`src/rtl/ctrl_decode_stage_pkg.sv`:
```
// rtl/ctrl_decode_stage_pkg.sv - shared opcodes, encodings, FSM states and control word
package ctrl_decode_stage_pkg;

  localparam logic [6:0] OP_R      = 7'b0110011;
  localparam logic [6:0] OP_I      = 7'b0010011;
  localparam logic [6:0] OP_LOAD   = 7'b0000011;
  localparam logic [6:0] OP_STORE  = 7'b0100011;
  localparam logic [6:0] OP_BRANCH = 7'b1100011;
  localparam logic [6:0] OP_JAL    = 7'b1101111;
  localparam logic [6:0] OP_JALR   = 7'b1100111;
  localparam logic [6:0] OP_LUI    = 7'b0110111;
  localparam logic [6:0] OP_AUIPC  = 7'b0010111;

  localparam logic [6:0] F7_MEXT   = 7'b0000001;

  localparam logic [2:0] IMM_I = 3'b000;
  localparam logic [2:0] IMM_S = 3'b001;
  localparam logic [2:0] IMM_B = 3'b010;
  localparam logic [2:0] IMM_J = 3'b011;
  localparam logic [2:0] IMM_U = 3'b100;

  localparam logic [1:0] RES_ALU = 2'b00;
  localparam logic [1:0] RES_MEM = 2'b01;
  localparam logic [1:0] RES_PC4 = 2'b10;
  localparam logic [1:0] RES_IMM = 2'b11;

  localparam logic [1:0] ALUOP_ADD   = 2'b00;
  localparam logic [1:0] ALUOP_BR    = 2'b01;
  localparam logic [1:0] ALUOP_FUNCT = 2'b10;

  typedef enum logic {
    ST_IDLE = 1'b0,
    ST_DIV  = 1'b1
  } state_t;

  typedef struct packed {
    logic       reg_write;
    logic       alu_src;
    logic       alu_src_a;
    logic       mem_write;
    logic       branch;
    logic       jump;
    logic       jump_reg;
    logic       illegal;
    logic [2:0] imm_src;
    logic [1:0] result_src;
    logic [1:0] alu_op;
  } ctrl_t;

  function automatic ctrl_t illegal_ctrl();
    ctrl_t c;
    c         = '0;
    c.illegal = 1'b1;
    return c;
  endfunction

endpackage

```
`src/rtl/ctrl_decode_stage_comb.sv`:
```
// rtl/ctrl_decode_stage_comb.sv - purely combinational opcode to control-word decode
module ctrl_decode_comb
  import ctrl_decode_stage_pkg::*;
#(
  parameter int EN_MEXT  = 1,
  parameter int EN_AUIPC = 1
) (
  input  logic [6:0] op_i,
  input  logic [2:0] funct3_i,
  input  logic [6:0] funct7_i,
  output ctrl_t      ctrl_o,
  output logic       is_div_o
);

  logic is_mext;
  assign is_mext = (funct7_i == F7_MEXT);

  always_comb begin
    ctrl_o   = '0;
    is_div_o = 1'b0;
    case (op_i)
      OP_R: begin
        if (is_mext && (EN_MEXT == 0)) begin
          ctrl_o = illegal_ctrl();
        end else begin
          ctrl_o.reg_write = 1'b1;
          ctrl_o.alu_op    = ALUOP_FUNCT;
          // funct3[2] separates DIV/DIVU/REM/REMU from the single-cycle MUL group
          is_div_o         = is_mext && funct3_i[2];
        end
      end
      OP_I: begin
        ctrl_o.reg_write = 1'b1;
        ctrl_o.alu_src   = 1'b1;
        ctrl_o.imm_src   = IMM_I;
        ctrl_o.alu_op    = (funct3_i == 3'b000) ? ALUOP_ADD : ALUOP_FUNCT;
      end
      OP_LOAD: begin
        ctrl_o.reg_write  = 1'b1;
        ctrl_o.alu_src    = 1'b1;
        ctrl_o.result_src = RES_MEM;
      end
      OP_STORE: begin
        ctrl_o.alu_src   = 1'b1;
        ctrl_o.mem_write = 1'b1;
        ctrl_o.imm_src   = IMM_S;
      end
      OP_BRANCH: begin
        ctrl_o.branch  = 1'b1;
        ctrl_o.imm_src = IMM_B;
        ctrl_o.alu_op  = ALUOP_BR;
      end
      OP_JAL: begin
        ctrl_o.reg_write  = 1'b1;
        ctrl_o.jump       = 1'b1;
        ctrl_o.imm_src    = IMM_J;
        ctrl_o.result_src = RES_PC4;
      end
      OP_JALR: begin
        if (funct3_i != 3'b000) begin
          ctrl_o = illegal_ctrl();
        end else begin
          ctrl_o.reg_write  = 1'b1;
          ctrl_o.jump       = 1'b1;
          ctrl_o.jump_reg   = 1'b1;
          ctrl_o.alu_src    = 1'b1;
          ctrl_o.result_src = RES_PC4;
        end
      end
      OP_LUI: begin
        ctrl_o.reg_write  = 1'b1;
        ctrl_o.imm_src    = IMM_U;
        ctrl_o.result_src = RES_IMM;
      end
      OP_AUIPC: begin
        if (EN_AUIPC == 0) begin
          ctrl_o = illegal_ctrl();
        end else begin
          ctrl_o.reg_write = 1'b1;
          ctrl_o.alu_src   = 1'b1;
          ctrl_o.alu_src_a = 1'b1;
          ctrl_o.imm_src   = IMM_U;
          ctrl_o.alu_op    = ALUOP_ADD;
        end
      end
      default: ctrl_o = illegal_ctrl();
    endcase
  end

endmodule

```
`src/rtl/ctrl_decode_stage.sv`:
```
// rtl/ctrl_decode_stage.sv - decode stage: handshake, registered control word, divide hold FSM
module ctrl_decode_stage
  import ctrl_decode_stage_pkg::*;
#(
  parameter int EN_MEXT    = 1,
  parameter int DIV_CYCLES = 4,
  parameter int EN_AUIPC   = 1
) (
  input  logic       clk,
  input  logic       rst,
  input  logic       in_valid,
  output logic       in_ready,
  input  logic [6:0] op,
  input  logic [2:0] funct3,
  input  logic [6:0] funct7,
  input  logic       flush,
  output logic       out_valid,
  input  logic       out_ready,
  output logic       RegWrite,
  output logic       ALUSrc,
  output logic       ALUSrcA,
  output logic       MemWrite,
  output logic       Branch,
  output logic       Jump,
  output logic       JumpReg,
  output logic       Illegal,
  output logic [2:0] ImmSrc,
  output logic [1:0] ResultSrc,
  output logic [1:0] ALUOp,
  output logic       busy
);

  localparam int              CNT_W    = $clog2(DIV_CYCLES + 1);
  localparam logic [CNT_W-1:0] CNT_LOAD = CNT_W'(DIV_CYCLES - 1);
  localparam logic [CNT_W-1:0] CNT_ONE  = CNT_W'(1);

  ctrl_t            dec_ctrl;
  logic             dec_is_div;
  ctrl_t            ctrl_q;
  logic             out_valid_q;
  logic             busy_q;
  state_t           state_q;
  logic [CNT_W-1:0] cnt_q;
  logic [CNT_W-1:0] cnt_d;
  logic             accept;

  ctrl_decode_comb #(
    .EN_MEXT (EN_MEXT),
    .EN_AUIPC(EN_AUIPC)
  ) u_decode (
    .op_i    (op),
    .funct3_i(funct3),
    .funct7_i(funct7),
    .ctrl_o  (dec_ctrl),
    .is_div_o(dec_is_div)
  );

  assign in_ready = !rst && !flush && !busy_q && (!out_valid_q || out_ready);
  assign accept   = in_valid && in_ready;

  always_comb begin
    cnt_d = cnt_q - CNT_ONE;
  end

  // Reset and flush share one path so neither can leave divide state behind
  always_ff @(posedge clk) begin
    if (rst || flush) begin
      ctrl_q      <= '0;
      out_valid_q <= 1'b0;
      busy_q      <= 1'b0;
      state_q     <= ST_IDLE;
      cnt_q       <= '0;
    end else begin
      case (state_q)
        ST_IDLE: begin
          if (accept) begin
            ctrl_q      <= dec_ctrl;
            out_valid_q <= 1'b1;
            if (dec_is_div) begin
              state_q <= ST_DIV;
              busy_q  <= 1'b1;
              cnt_q   <= CNT_LOAD;
            end
          end else if (out_valid_q && out_ready) begin
            ctrl_q      <= '0;
            out_valid_q <= 1'b0;
          end
        end
        ST_DIV: begin
          if (cnt_q == CNT_ONE) begin
            state_q <= ST_IDLE;
            busy_q  <= 1'b0;
            cnt_q   <= '0;
          end else begin
            cnt_q <= cnt_d;
          end
        end
        default: begin
          state_q <= ST_IDLE;
          busy_q  <= 1'b0;
          cnt_q   <= '0;
        end
      endcase
    end
  end

  assign out_valid = out_valid_q;
  assign busy      = busy_q;
  assign RegWrite  = ctrl_q.reg_write;
  assign ALUSrc    = ctrl_q.alu_src;
  assign ALUSrcA   = ctrl_q.alu_src_a;
  assign MemWrite  = ctrl_q.mem_write;
  assign Branch    = ctrl_q.branch;
  assign Jump      = ctrl_q.jump;
  assign JumpReg   = ctrl_q.jump_reg;
  assign Illegal   = ctrl_q.illegal;
  assign ImmSrc    = ctrl_q.imm_src;
  assign ResultSrc = ctrl_q.result_src;
  assign ALUOp     = ctrl_q.alu_op;

endmodule
```
`config.mk`:
```
export PLATFORM = ihp-sg13g2
export DESIGN_NAME = ctrl_decode_stage
export DESIGN_NICKNAME = d
export VERILOG_FILES = /design/src/rtl/ctrl_decode_stage_pkg.sv /design/src/rtl/ctrl_decode_stage_comb.sv /design/src/rtl/ctrl_decode_stage.sv
export SDC_FILE = /design/constraint.sdc
export NUM_CORES = 1
export LEC_CHECK = 0
export ABC_AREA = 1
export BUFFER_PORTS_ARGS = -buffer_cell sg13g2_buf_2
export CAP_MARGIN = 20
export CORE_MARGIN = 35
export CORE_UTILIZATION = 50
export CTS_CLUSTER_DIAMETER = 50
export CTS_CLUSTER_SIZE = 6
export DETAILED_ROUTE_END_ITERATION = 12
export PLACE_DENSITY = 0.83
export RECOVER_POWER = 100
export SETUP_SLACK_MARGIN = 0.15
export SYNTH_ARGS = -nofsm -noshare
export SYNTH_HDL_FRONTEND = slang
export SYNTH_SLANG_ARGS = --single-unit
```
`constraint.sdc`:
```
create_clock -name clk -period 1.7 [get_ports clk]
set_input_delay 0.34 -clock clk [delete_from_list [all_inputs] [get_ports clk]]
set_output_delay 0.34 -clock clk [all_outputs]
set_load 0.02 [all_outputs]
```
==> results of run 1 <==
tightest hold or removal path: stages, from the launching register on:
cell	delay (ns)
dfrbpq_1	0.18
inv_1	0.04
a21oi_1	0.05
sequential cells by signal (all words and copies together) (netlist names), 2 cells and up:
name	count
ALUOp	2
cnt_q	3
ResultSrc	2
ImmSrc	3
power breakdown:
part           internal [uW]  switching [uW]
sequential               635           0.890
clock                   58.4            89.7
combinational           23.7            41.9
final timing paths:
path,to
setup / recovery,ImmSrc[2]$_SDFFE_PP0P_
hold / removal,MemWrite$_SDFFE_PP0P_
setup reg to reg,ImmSrc[2]$_SDFFE_PP0P_
hold reg to reg,MemWrite$_SDFFE_PP0P_
cells by family (layout without fill, tap and decap cells):
logic type | Yosys count | count (layout) | synth area share
AOI/OAI and AO/OA | 24 | 24 | 0.105
xor gates and xnor gates | 2 | 2 | 0.0136
buffers and inverters | 18 | 61 | 0.0553
DFF | 20 | 20 | 0.460
other | 1 | 20 | 0.00340
and+or+nand+nor | 95 | 95 | 0.363
through the flow:
stage	hold slack, ns	cells	total power, uW
2_1_floorplan	0.303	179	682
3_3_place_gp	0.283	217	710
3_5_place_dp	0.292	217	712
4_1_cts	0.307	222	858
5_1_grt	0.320	222	877
6_report	0.298	222	850
per-layer routing:
layer   track usage  up-vias
Metal4            0        2
Metal3       0.0651       41
Metal5            0        -
Metal2       0.0897      537
Metal1            -      642
final cells by class:
type / instances / area [um^2]
tie cells: 20 / 145
repair buffers: 41 / 332
inverters: 15 / 87.1
clock buffers: 5 / 45.4
flip-flops and latches: 20 / 980
fillers: 223 / 1310
multi-input cells: 121 / 1020
cells in the final DEF (no fill, tap or decap), types with 2 or more instances in the layout:
cell	netlist	routed
nor2b_1	2	2
dfrbpq_1	20	20
nor3_1	6	6
nor4_1	3	3
nand2_1	41	41
buf_2	0	24
a21oi_1	17	18
o21ai_1	6	6
tiehi	1	20
nand2b_1	4	4
buf_1	2	22
nor2_1	19	19
nand3_1	13	13
inv_1	13	14
==> results.json, run 1 <==
{
  "gp_congestion": 0.575,
  "rsz0062_at_grt": "false",
  "setup_violations": 0,
  "place_area_um2": 2610,
  "ant_nets": 0,
  "drc": 0,
  "tritoncts": "built",
  "ioPinCount": 40,
  "cts.sinks": 20,
  "portBuffers": 39,
  "dieWidth_um": 135,
  "synth_flop_cell": "dfrbpq_1",
  "cp-end-kind": "register",
  "clock.fmax_ghz": 0.706,
  "ys_seq_area_frac": 0.460,
  "cts_root_buf": "buf_2",
  "drt_iter0_markers": 78,
  "dr_wl_metal4_um": 207,
  "antenna_found_initial": 0,
  "grt-ovfl-total": 0,
  "clk_pin_slew_worst_paths_ns": 0.06,
  "slew_violations": 0,
  "critPathTopFamily": "buffers and inverters",
  "syn_to_final_growth_pct": 22.5,
  "p_leak_uw": 0.0888,
  "arrival_ns": 1.48,
  "dp_slack_ns": 0.284,
  "hp-class": "register to register",
  "yosys_warnings": 1,
  "peakVddDrop_v": 0.00471,
  "die_area_um2": 18300,
  "layout-drive-gt1-share": 0.126,
  "grt_pass1_vias": 1217,
  "fin_skew_ns": 0.00540,
  "crit_buf_inv": 3,
  "min_period_over_period": 0.833,
  "cts_buffer_depth": 2,
  "grt_usage": 0.0381,
  "drv_fanout": 0,
  "path_class": "input port to register",
  "min_path_cells": 2,
  "insertion_delay_ns": 0.18,
  "worstPathRequired_ns": 1.77,
  "grt_pass1_wl_um": 7610,
  "yosys-top-cells-count": "nand2_1, dfrbpq_1, nor2_1, a21oi_1",
  "path_depth": 8,
  "grt_max_degree": 9,
  "synthesis.area_um2": 2130,
  "cp_slowest_stage_delay_ns": 0.26,
  "critPathLaunch": "rst",
  "cts_inserted_buffers": 5,
  "highest_layer": "Metal5",
  "yosys.area.top_type": "dfrbpq_1",
  "synth_cell_type_count": 26,
  "num_rows": 16,
  "fin_crit_ns": 1.42,
  "avgSynthCellArea_um2": 13.3,
  "worst_pin_slew_ns": 0.245,
  "postCtsHoldBufs": 0,
  "maxSlewHeadroom": 0.902,
  "outcome": "complete, no violations",
  "n_antenna_cell": 0,
  "core_area_um2": 3920,
  "start_util": 0.544,
  "hp-start": "MemWrite$_SDFFE_PP0P_",
  "synthTopCellsByArea": "dfrbpq_1, nand2_1, a21oi_1",
  "avgViaCountPerCell": 5.50,
  "synth.most_common_cell": "nand2_1",
  "reg2reg_from": "out_valid$_SDFFE_PP0P_",
  "maxCapViolCount": 0,
  "final_util": 0.666,
  "cp_cell_sequence": "buf_1 -> nor2_2 -> nand4_1 -> a21oi_1 -> inv_1 -> buf_1 -> nand2_1 -> a21oi_1",
  "timing.final.ws_setup_ns": 0.284,
  "routed-wl-metal3_um": 2330,
  "dp_hpwl_um": 4370,
  "post_cts_resized": 0,
  "syn_inst": 160,
  "fin_nets": 246,
  "r2r_slack_ns": 0.41,
  "setup-tns-final_ns": 0,
  "die_y_um": 135,
  "powerDensity_nw_per_um2": 326,
  "nWellTaps": 0,
  "dr.pass1.iters": 5,
  "ys_ff_latch": 20,
  "wl_metal2_um": 2470,
  "rr_worst_depth": 7,
  "vias": 1222,
  "path_max_fanout": 8,
  "slowest_stage": "a21oi_1",
  "final_area_um2": 2610,
  "synth_top_area_frac": 0.460,
  "h-tree-depth": 2,
  "startpoint_type": "input port",
  "totalWireLength_um": 5010,
  "hold_viol": 0,
  "wl_per_cell_um": 22.6,
  "postCtsSetupBuffers": 0
}
(Power assumes the default switching activity.)
==> run 2: changes to the inputs <==
==> constraint.sdc (replaced) <==
create_clock -name clk -period 1.45 [get_ports clk]
set_input_delay 0.29 -clock clk [delete_from_list [all_inputs] [get_ports clk]]
set_output_delay 0.29 -clock clk [all_outputs]
set_load 0.02 [all_outputs]
==> run 2 against run 1 <==
Compared with the run above:
- worst setup slack got worse by 0.019 ns
- worst hold slack got worse by 0.0043 ns
- combinational power rose by 19%
- register-to-register slack got worse by 0.10 ns
- clock-buffer cell count did not move
- total power rose by 18%
- flip-flop and latch count did not move
- clock power rose by 22%
- wire length rose by 1.7%
- critical path depth did not move
- first-iteration DRC count fell by 12%
==> results.json, run 2 (synthesis gave the netlist of run 1 again) <==
{
  "outcome": "complete, no violations",
  "combPwrFrac": 0.078,
  "grt_max_degree": 9,
  "drc": 0,
  "vias": 1214,
  "dp_hpwl_um": 4440,
  "die_y_um": 135,
  "switching_power_uw": 163,
  "min_period_over_period": 0.818,
  "cts_buffer_depth": 2,
  "fin_total_pwr_uw": 1000,
  "worstPathRequired_ns": 1.52,
  "ioPinCount": 40,
  "n_antenna_cell": 0,
  "hp-class": "register to register",
  "grt_pass1_vias": 1205,
  "rsz0062_at_grt": "false",
  "p_int_uw": 841,
  "num_rows": 16,
  "cts_root_buf": "buf_2",
  "clock.fmax_ghz": 0.843,
  "h-tree-depth": 2,
  "postCtsSetupBuffers": 0,
  "grt_pass1_wl_um": 7550,
  "drt_iter0_markers": 69,
  "avgViaCountPerCell": 5.47,
  "postCtsHoldBufs": 0,
  "maxSlewHeadroom": 0.905,
  "holdWs_ns": 0.294,
  "antenna_found_initial": 0,
  "post_cts_resized": 0,
  "cts_inserted_buffers": 5,
  "dp_slack_ns": 0.148,
  "dr.pass1.iters": 4,
  "nWellTaps": 0,
  "ff_latch_area_um2": 980,
  "pwr-share-clk": 0.180,
  "peakVddDrop_v": 0.00524,
  "syn_to_final_growth_pct": 22.6,
  "arrival_ns": 1.26,
  "timing.final.ws_setup_ns": 0.264,
  "seq_power_share": 0.742,
  "path_max_fanout": 8,
  "drv_fanout": 0,
  "powerDensity_nw_per_um2": 384,
  "slew_violations": 0,
  "totalWireLength_um": 5100,
  "layout-drive-gt1-share": 0.135,
  "path_class": "input port to register",
  "gp_congestion": 0.574,
  "final_cell_mix": "nand2_1, buf_2, buf_1",
  "multiInputGateArea_um2": 1020,
  "final_common_cell": "nand2_1",
  "ant_nets": 0,
  "place_area_um2": 2610,
  "cts.sinks": 20,
  "wl_per_cell_um": 23.0,
  "fin_nets": 246,
  "die_area_um2": 18300,
  "p_leak_uw": 0.0869,
  "grt_usage": 0.0385,
  "n_fill_cell": 225,
  "startpoint_type": "input port",
  "worst_pin_slew_ns": 0.239,
  "portBuffers": 39,
  "hold_viol": 0,
  "grt-ovfl-total": 0,
  "maxCapViolCount": 0,
  "tritoncts": "built",
  "final_area_um2": 2610,
  "fin_skew_ns": 0.00833,
  "setup_violations": 0,
  "setup-tns-final_ns": 0,
  "clk_pin_slew_worst_paths_ns": 0.05,
  "core_area_um2": 3920,
  "dieWidth_um": 135,
  "cp-end-kind": "register",
  "start_util": 0.544,
  "fin_crit_ns": 1.19,
  "insertion_delay_ns": 0.20,
  "p_sw_frac": 0.163
}
run 2: final cells by class:
cell class                 count  share of cell area
multi-input combinational    121               0.391
sequential                    20               0.375
timing repair buffer          41               0.128
tie                           20              0.0555
inverter                      15              0.0340
clock buffer                   5              0.0173
run 2: worst max-delay path: stages:
cell and delay, ns:
buf_1 0.06, nor2_2 0.13, nand4_1 0.16, a21oi_1 0.24, inv_2 0.12, buf_2 0.14
nand2_1 0.04, a21oi_1 0.06
run 2: worst paths after layout:
kind                          from                    end  slack (ns)  depth (start not counted)
min          MemWrite$_SDFFE_PP0P_  MemWrite$_SDFFE_PP0P_        0.29                          2
max reg2reg      busy$_SDFFE_PP0P_  RegWrite$_SDFFE_PP0P_        0.31                          7
min reg2reg  MemWrite$_SDFFE_PP0P_  MemWrite$_SDFFE_PP0P_        0.29                          2
max                            rst  RegWrite$_SDFFE_PP0P_        0.26                          8
run 2: per-stage QoR:
step,util,std cells
finish,0.667,222
global route,0.667,222
CTS,0.678,222
detailed placement,0.666,217
global placement,0.666,217
floorplan,-,179
run 2: layer usage:
metal / routed length, um / global-route usage
Metal5: 0 / 0
Metal4: 274 / 0
Metal3: 2360 / 0.0657
Metal2: 2470 / 0.0907
run 2: power groups by stage:
stage / logic [uW] / registers (uW) / clock network, uW
final: 78.2 / 745 / 181
after CTS: 78.4 / 745 / 185
after detailed placement: 78.2 / 758 / 0
after global routing: 86.7 / 744 / 202
after global placement: 74.0 / 758 / 0
after floorplan: 40.1 / 759 / 0
==> run 3: changes to the inputs <==
--- a/config.mk
+++ b/config.mk
@@ -5,15 +5,15 @@
 export SDC_FILE = /design/constraint.sdc
 export NUM_CORES = 1
 export LEC_CHECK = 0
-export ABC_AREA = 1
+export ABC_AREA = 0
 export BUFFER_PORTS_ARGS = -buffer_cell sg13g2_buf_2
 export CAP_MARGIN = 20
 export CORE_MARGIN = 35
-export CORE_UTILIZATION = 50
+export CORE_UTILIZATION = 46
 export CTS_CLUSTER_DIAMETER = 50
 export CTS_CLUSTER_SIZE = 6
 export DETAILED_ROUTE_END_ITERATION = 12
-export PLACE_DENSITY = 0.83
+export PLACE_DENSITY = 0.81
 export RECOVER_POWER = 100
 export SETUP_SLACK_MARGIN = 0.15
 export SYNTH_ARGS = -nofsm -noshare
==> constraint.sdc (replaced) <==
create_clock -name clk -period 1 [get_ports clk]
set_input_delay 0.2 -clock clk [delete_from_list [all_inputs] [get_ports clk]]
set_output_delay 0.2 -clock clk [all_outputs]
set_load 0.02 [all_outputs]
==> run 3 against run 2 <==
Compared with the run above:
- non-clock buffer count up 35
- clock power up 72%
- sequential power up 45%
- flip-flop and latch count unchanged
- sequential share of layout area down 3.3 points
- cell count up 4.1%
- register-to-register slack worse by 0.29 ns
- final area up 10%
- core utilization up 5.3 points
- total power up 54%
- worst setup slack worse by 0.25 ns
- clock-buffer cell count up 3
==> results.json, run 3 <==
{
  "outcome": "complete, no violations",
  "die_area_um2": 18600,
  "grt_pass1_vias": 1269,
  "cts.sinks": 20,
  "timing.final.ws_setup_ns": 0.0193,
  "ff_latch_area_um2": 985,
  "yosys-top-cells-count": "dfrbpq_1, nand2_1, nand3_1, a21oi_1, nor2_1",
  "cp-end-kind": "register",
  "antenna_found_initial": 0,
  "wl_per_cell_um": 23.9,
  "ys_ff_latch": 20,
  "place_area_um2": 2690,
  "dp_slack_ns": -0.0786,
  "cts_buffer_depth": 2,
  "syn_to_final_growth_pct": 42.3,
  "slew_violations": 0,
  "hp-start": "out_ready",
  "dr.pass1.iters": 4,
  "min_period_over_period": 0.981,
  "grt_pass1_wl_um": 8250,
  "fin_skew_ns": 0.00261,
  "dp_hpwl_um": 4480,
  "totalWireLength_um": 5510,
  "nWellTaps": 0,
  "core_area_um2": 4010,
  "syn_inst": 134,
  "fin_total_pwr_uw": 1550,
  "rr_worst_depth": 4,
  "n_antenna_cell": 0,
  "final_area_um2": 2880,
  "hold_viol": 0,
  "arrival_ns": 1.05,
  "path_max_fanout": 5,
  "avgSynthCellArea_um2": 15.1,
  "grt_usage": 0.0411,
  "worst_pin_slew_ns": 0.282,
  "vias": 1249,
  "r2r_slack_ns": 0.02,
  "place_inst": 212,
  "synthTopCellsByArea": "dfrbpq_1, nand3_1, a21oi_1",
  "synth_flop_cell": "dfrbpq_1",
  "rsz0062_at_grt": "true",
  "drc": 0,
  "ys_seq_area_frac": 0.483,
  "fin_nets": 252,
  "final_common_cell": "buf_1",
  "startpoint_type": "register",
  "min_path_cells": 4,
  "h-tree-depth": 2,
  "ioPinCount": 40,
  "reg2reg_from": "busy$_SDFFE_PP0P_",
  "powerDensity_nw_per_um2": 537,
  "worstPathRequired_ns": 1.07,
  "yosys_warnings": 1,
  "num_rows": 16,
  "cts_inserted_buffers": 5,
  "fin_crit_ns": 0.981,
  "setup_violations": 0,
  "die_y_um": 136,
  "clock.fmax_ghz": 1.02,
  "postCtsHoldBufs": 0,
  "clk_pin_slew_worst_paths_ns": 0.06,
  "p_leak_uw": 0.0833,
  "n_fill_cell": 206,
  "ant_nets": 0,
  "insertion_delay_ns": 0.19,
  "layout-drive-gt1-share": 0.238,
  "start_util": 0.506,
  "grt_max_degree": 9,
  "dieWidth_um": 136,
  "peakVddDrop_v": 0.00396,
  "gp_congestion": 0.522,
  "tritoncts": "built",
  "synth.most_common_cell": "dfrbpq_1",
  "maxCapViolCount": 0,
  "multiInputGateArea_um2": 1020,
  "holdPathEnd": "out_valid$_SDFFE_PP0P_",
  "synth_top_area_frac": 0.483,
  "maxSlewHeadroom": 0.888,
  "synthesis.area_um2": 2030,
  "portBuffers": 39,
  "cts_root_buf": "buf_2",
  "r2r-end": "JumpReg$_SDFFE_PP0P_",
  "yosys.area.top_type": "dfrbpq_1",
  "avgViaCountPerCell": 5.41,
  "hp-class": "input port to register",
  "drt_iter0_markers": 36,
  "final_cell_mix": "buf_1, buf_2, tiehi",
  "drv_fanout": 0,
  "grt-ovfl-total": 0,
  "instances_no_fill": 231,
  "path_class": "register to register",
  "synth_cell_type_count": 25
}
## run 3: worst max path at each step
stage,cells after the start,slack (ns),from,to
finish,4,0.02,busy$_SDFFE_PP0P_,JumpReg$_SDFFE_PP0P_
global route,4,-0.03,busy$_SDFFE_PP0P_,JumpReg$_SDFFE_PP0P_
CTS,5,0.03,busy$_SDFFE_PP0P_,cnt_q[1]$_SDFFE_PP0P_
detailed placement,6,-0.08,op[3],cnt_q[0]$_SDFFE_PP0P_
global placement,6,-0.03,op[3],cnt_q[0]$_SDFFE_PP0P_
floorplan,4,0.08,busy$_SDFFE_PP0P_,Illegal$_SDFFE_PP0P_
## run 3: through the flow
step,TNS [ns],hold WS [ns],util
floorplan,0,0.301,-
global placement,-0.105,0.286,0.672
detailed placement,-0.293,0.285,0.672
CTS,0,0.258,0.704
global route,-0.107,0.250,0.720
finish,0,0.271,0.720
## run 3: timing repair
action	CTS	global route
setup buffers	6	5
endpoints found under the setup margin	20	20
resized for setup	6	10
pin swaps	8	7
## run 3: power by group
part	internal, uW	switching (uW)
logic	69.6	86.6
clock network	133	178
registers	1080	1.76
## run 3: area by class of cell
type	count	area share
inverters	5	0.00943
repair buffers	76	0.221
flip-flops and latches	20	0.342
clock buffers	8	0.0233
multi-input cells	102	0.355
tie cells	20	0.0503
## run 3: logic make-up after synthesis
group                  after synthesis  share of synthesized area
AND/OR/NAND/NOR                     75                      0.341
AO/OA/AOI/OAI                       26                      0.124
flip-flops                          20                      0.483
buffers and inverters               11                     0.0403
XOR/XNOR                             1                    0.00716
other                                1                    0.00358
## run 3: worst max-delay path, stage by stage (launching register included)
cell,delay (ns)
dfrbpq_2,0.20
nand2b_1,0.11
nor4_2,0.23
nand4_1,0.20
a21oi_1,0.12
## run 3: metal layers
metal	track usage	share of wire	routed length, um	vias to the layer above
Metal5	0	0.0034	19	-
Metal4	0	0.038	212	2
Metal3	0.0660	0.44	2410	41
Metal2	0.102	0.52	2860	545
Metal1	-	-	-	661
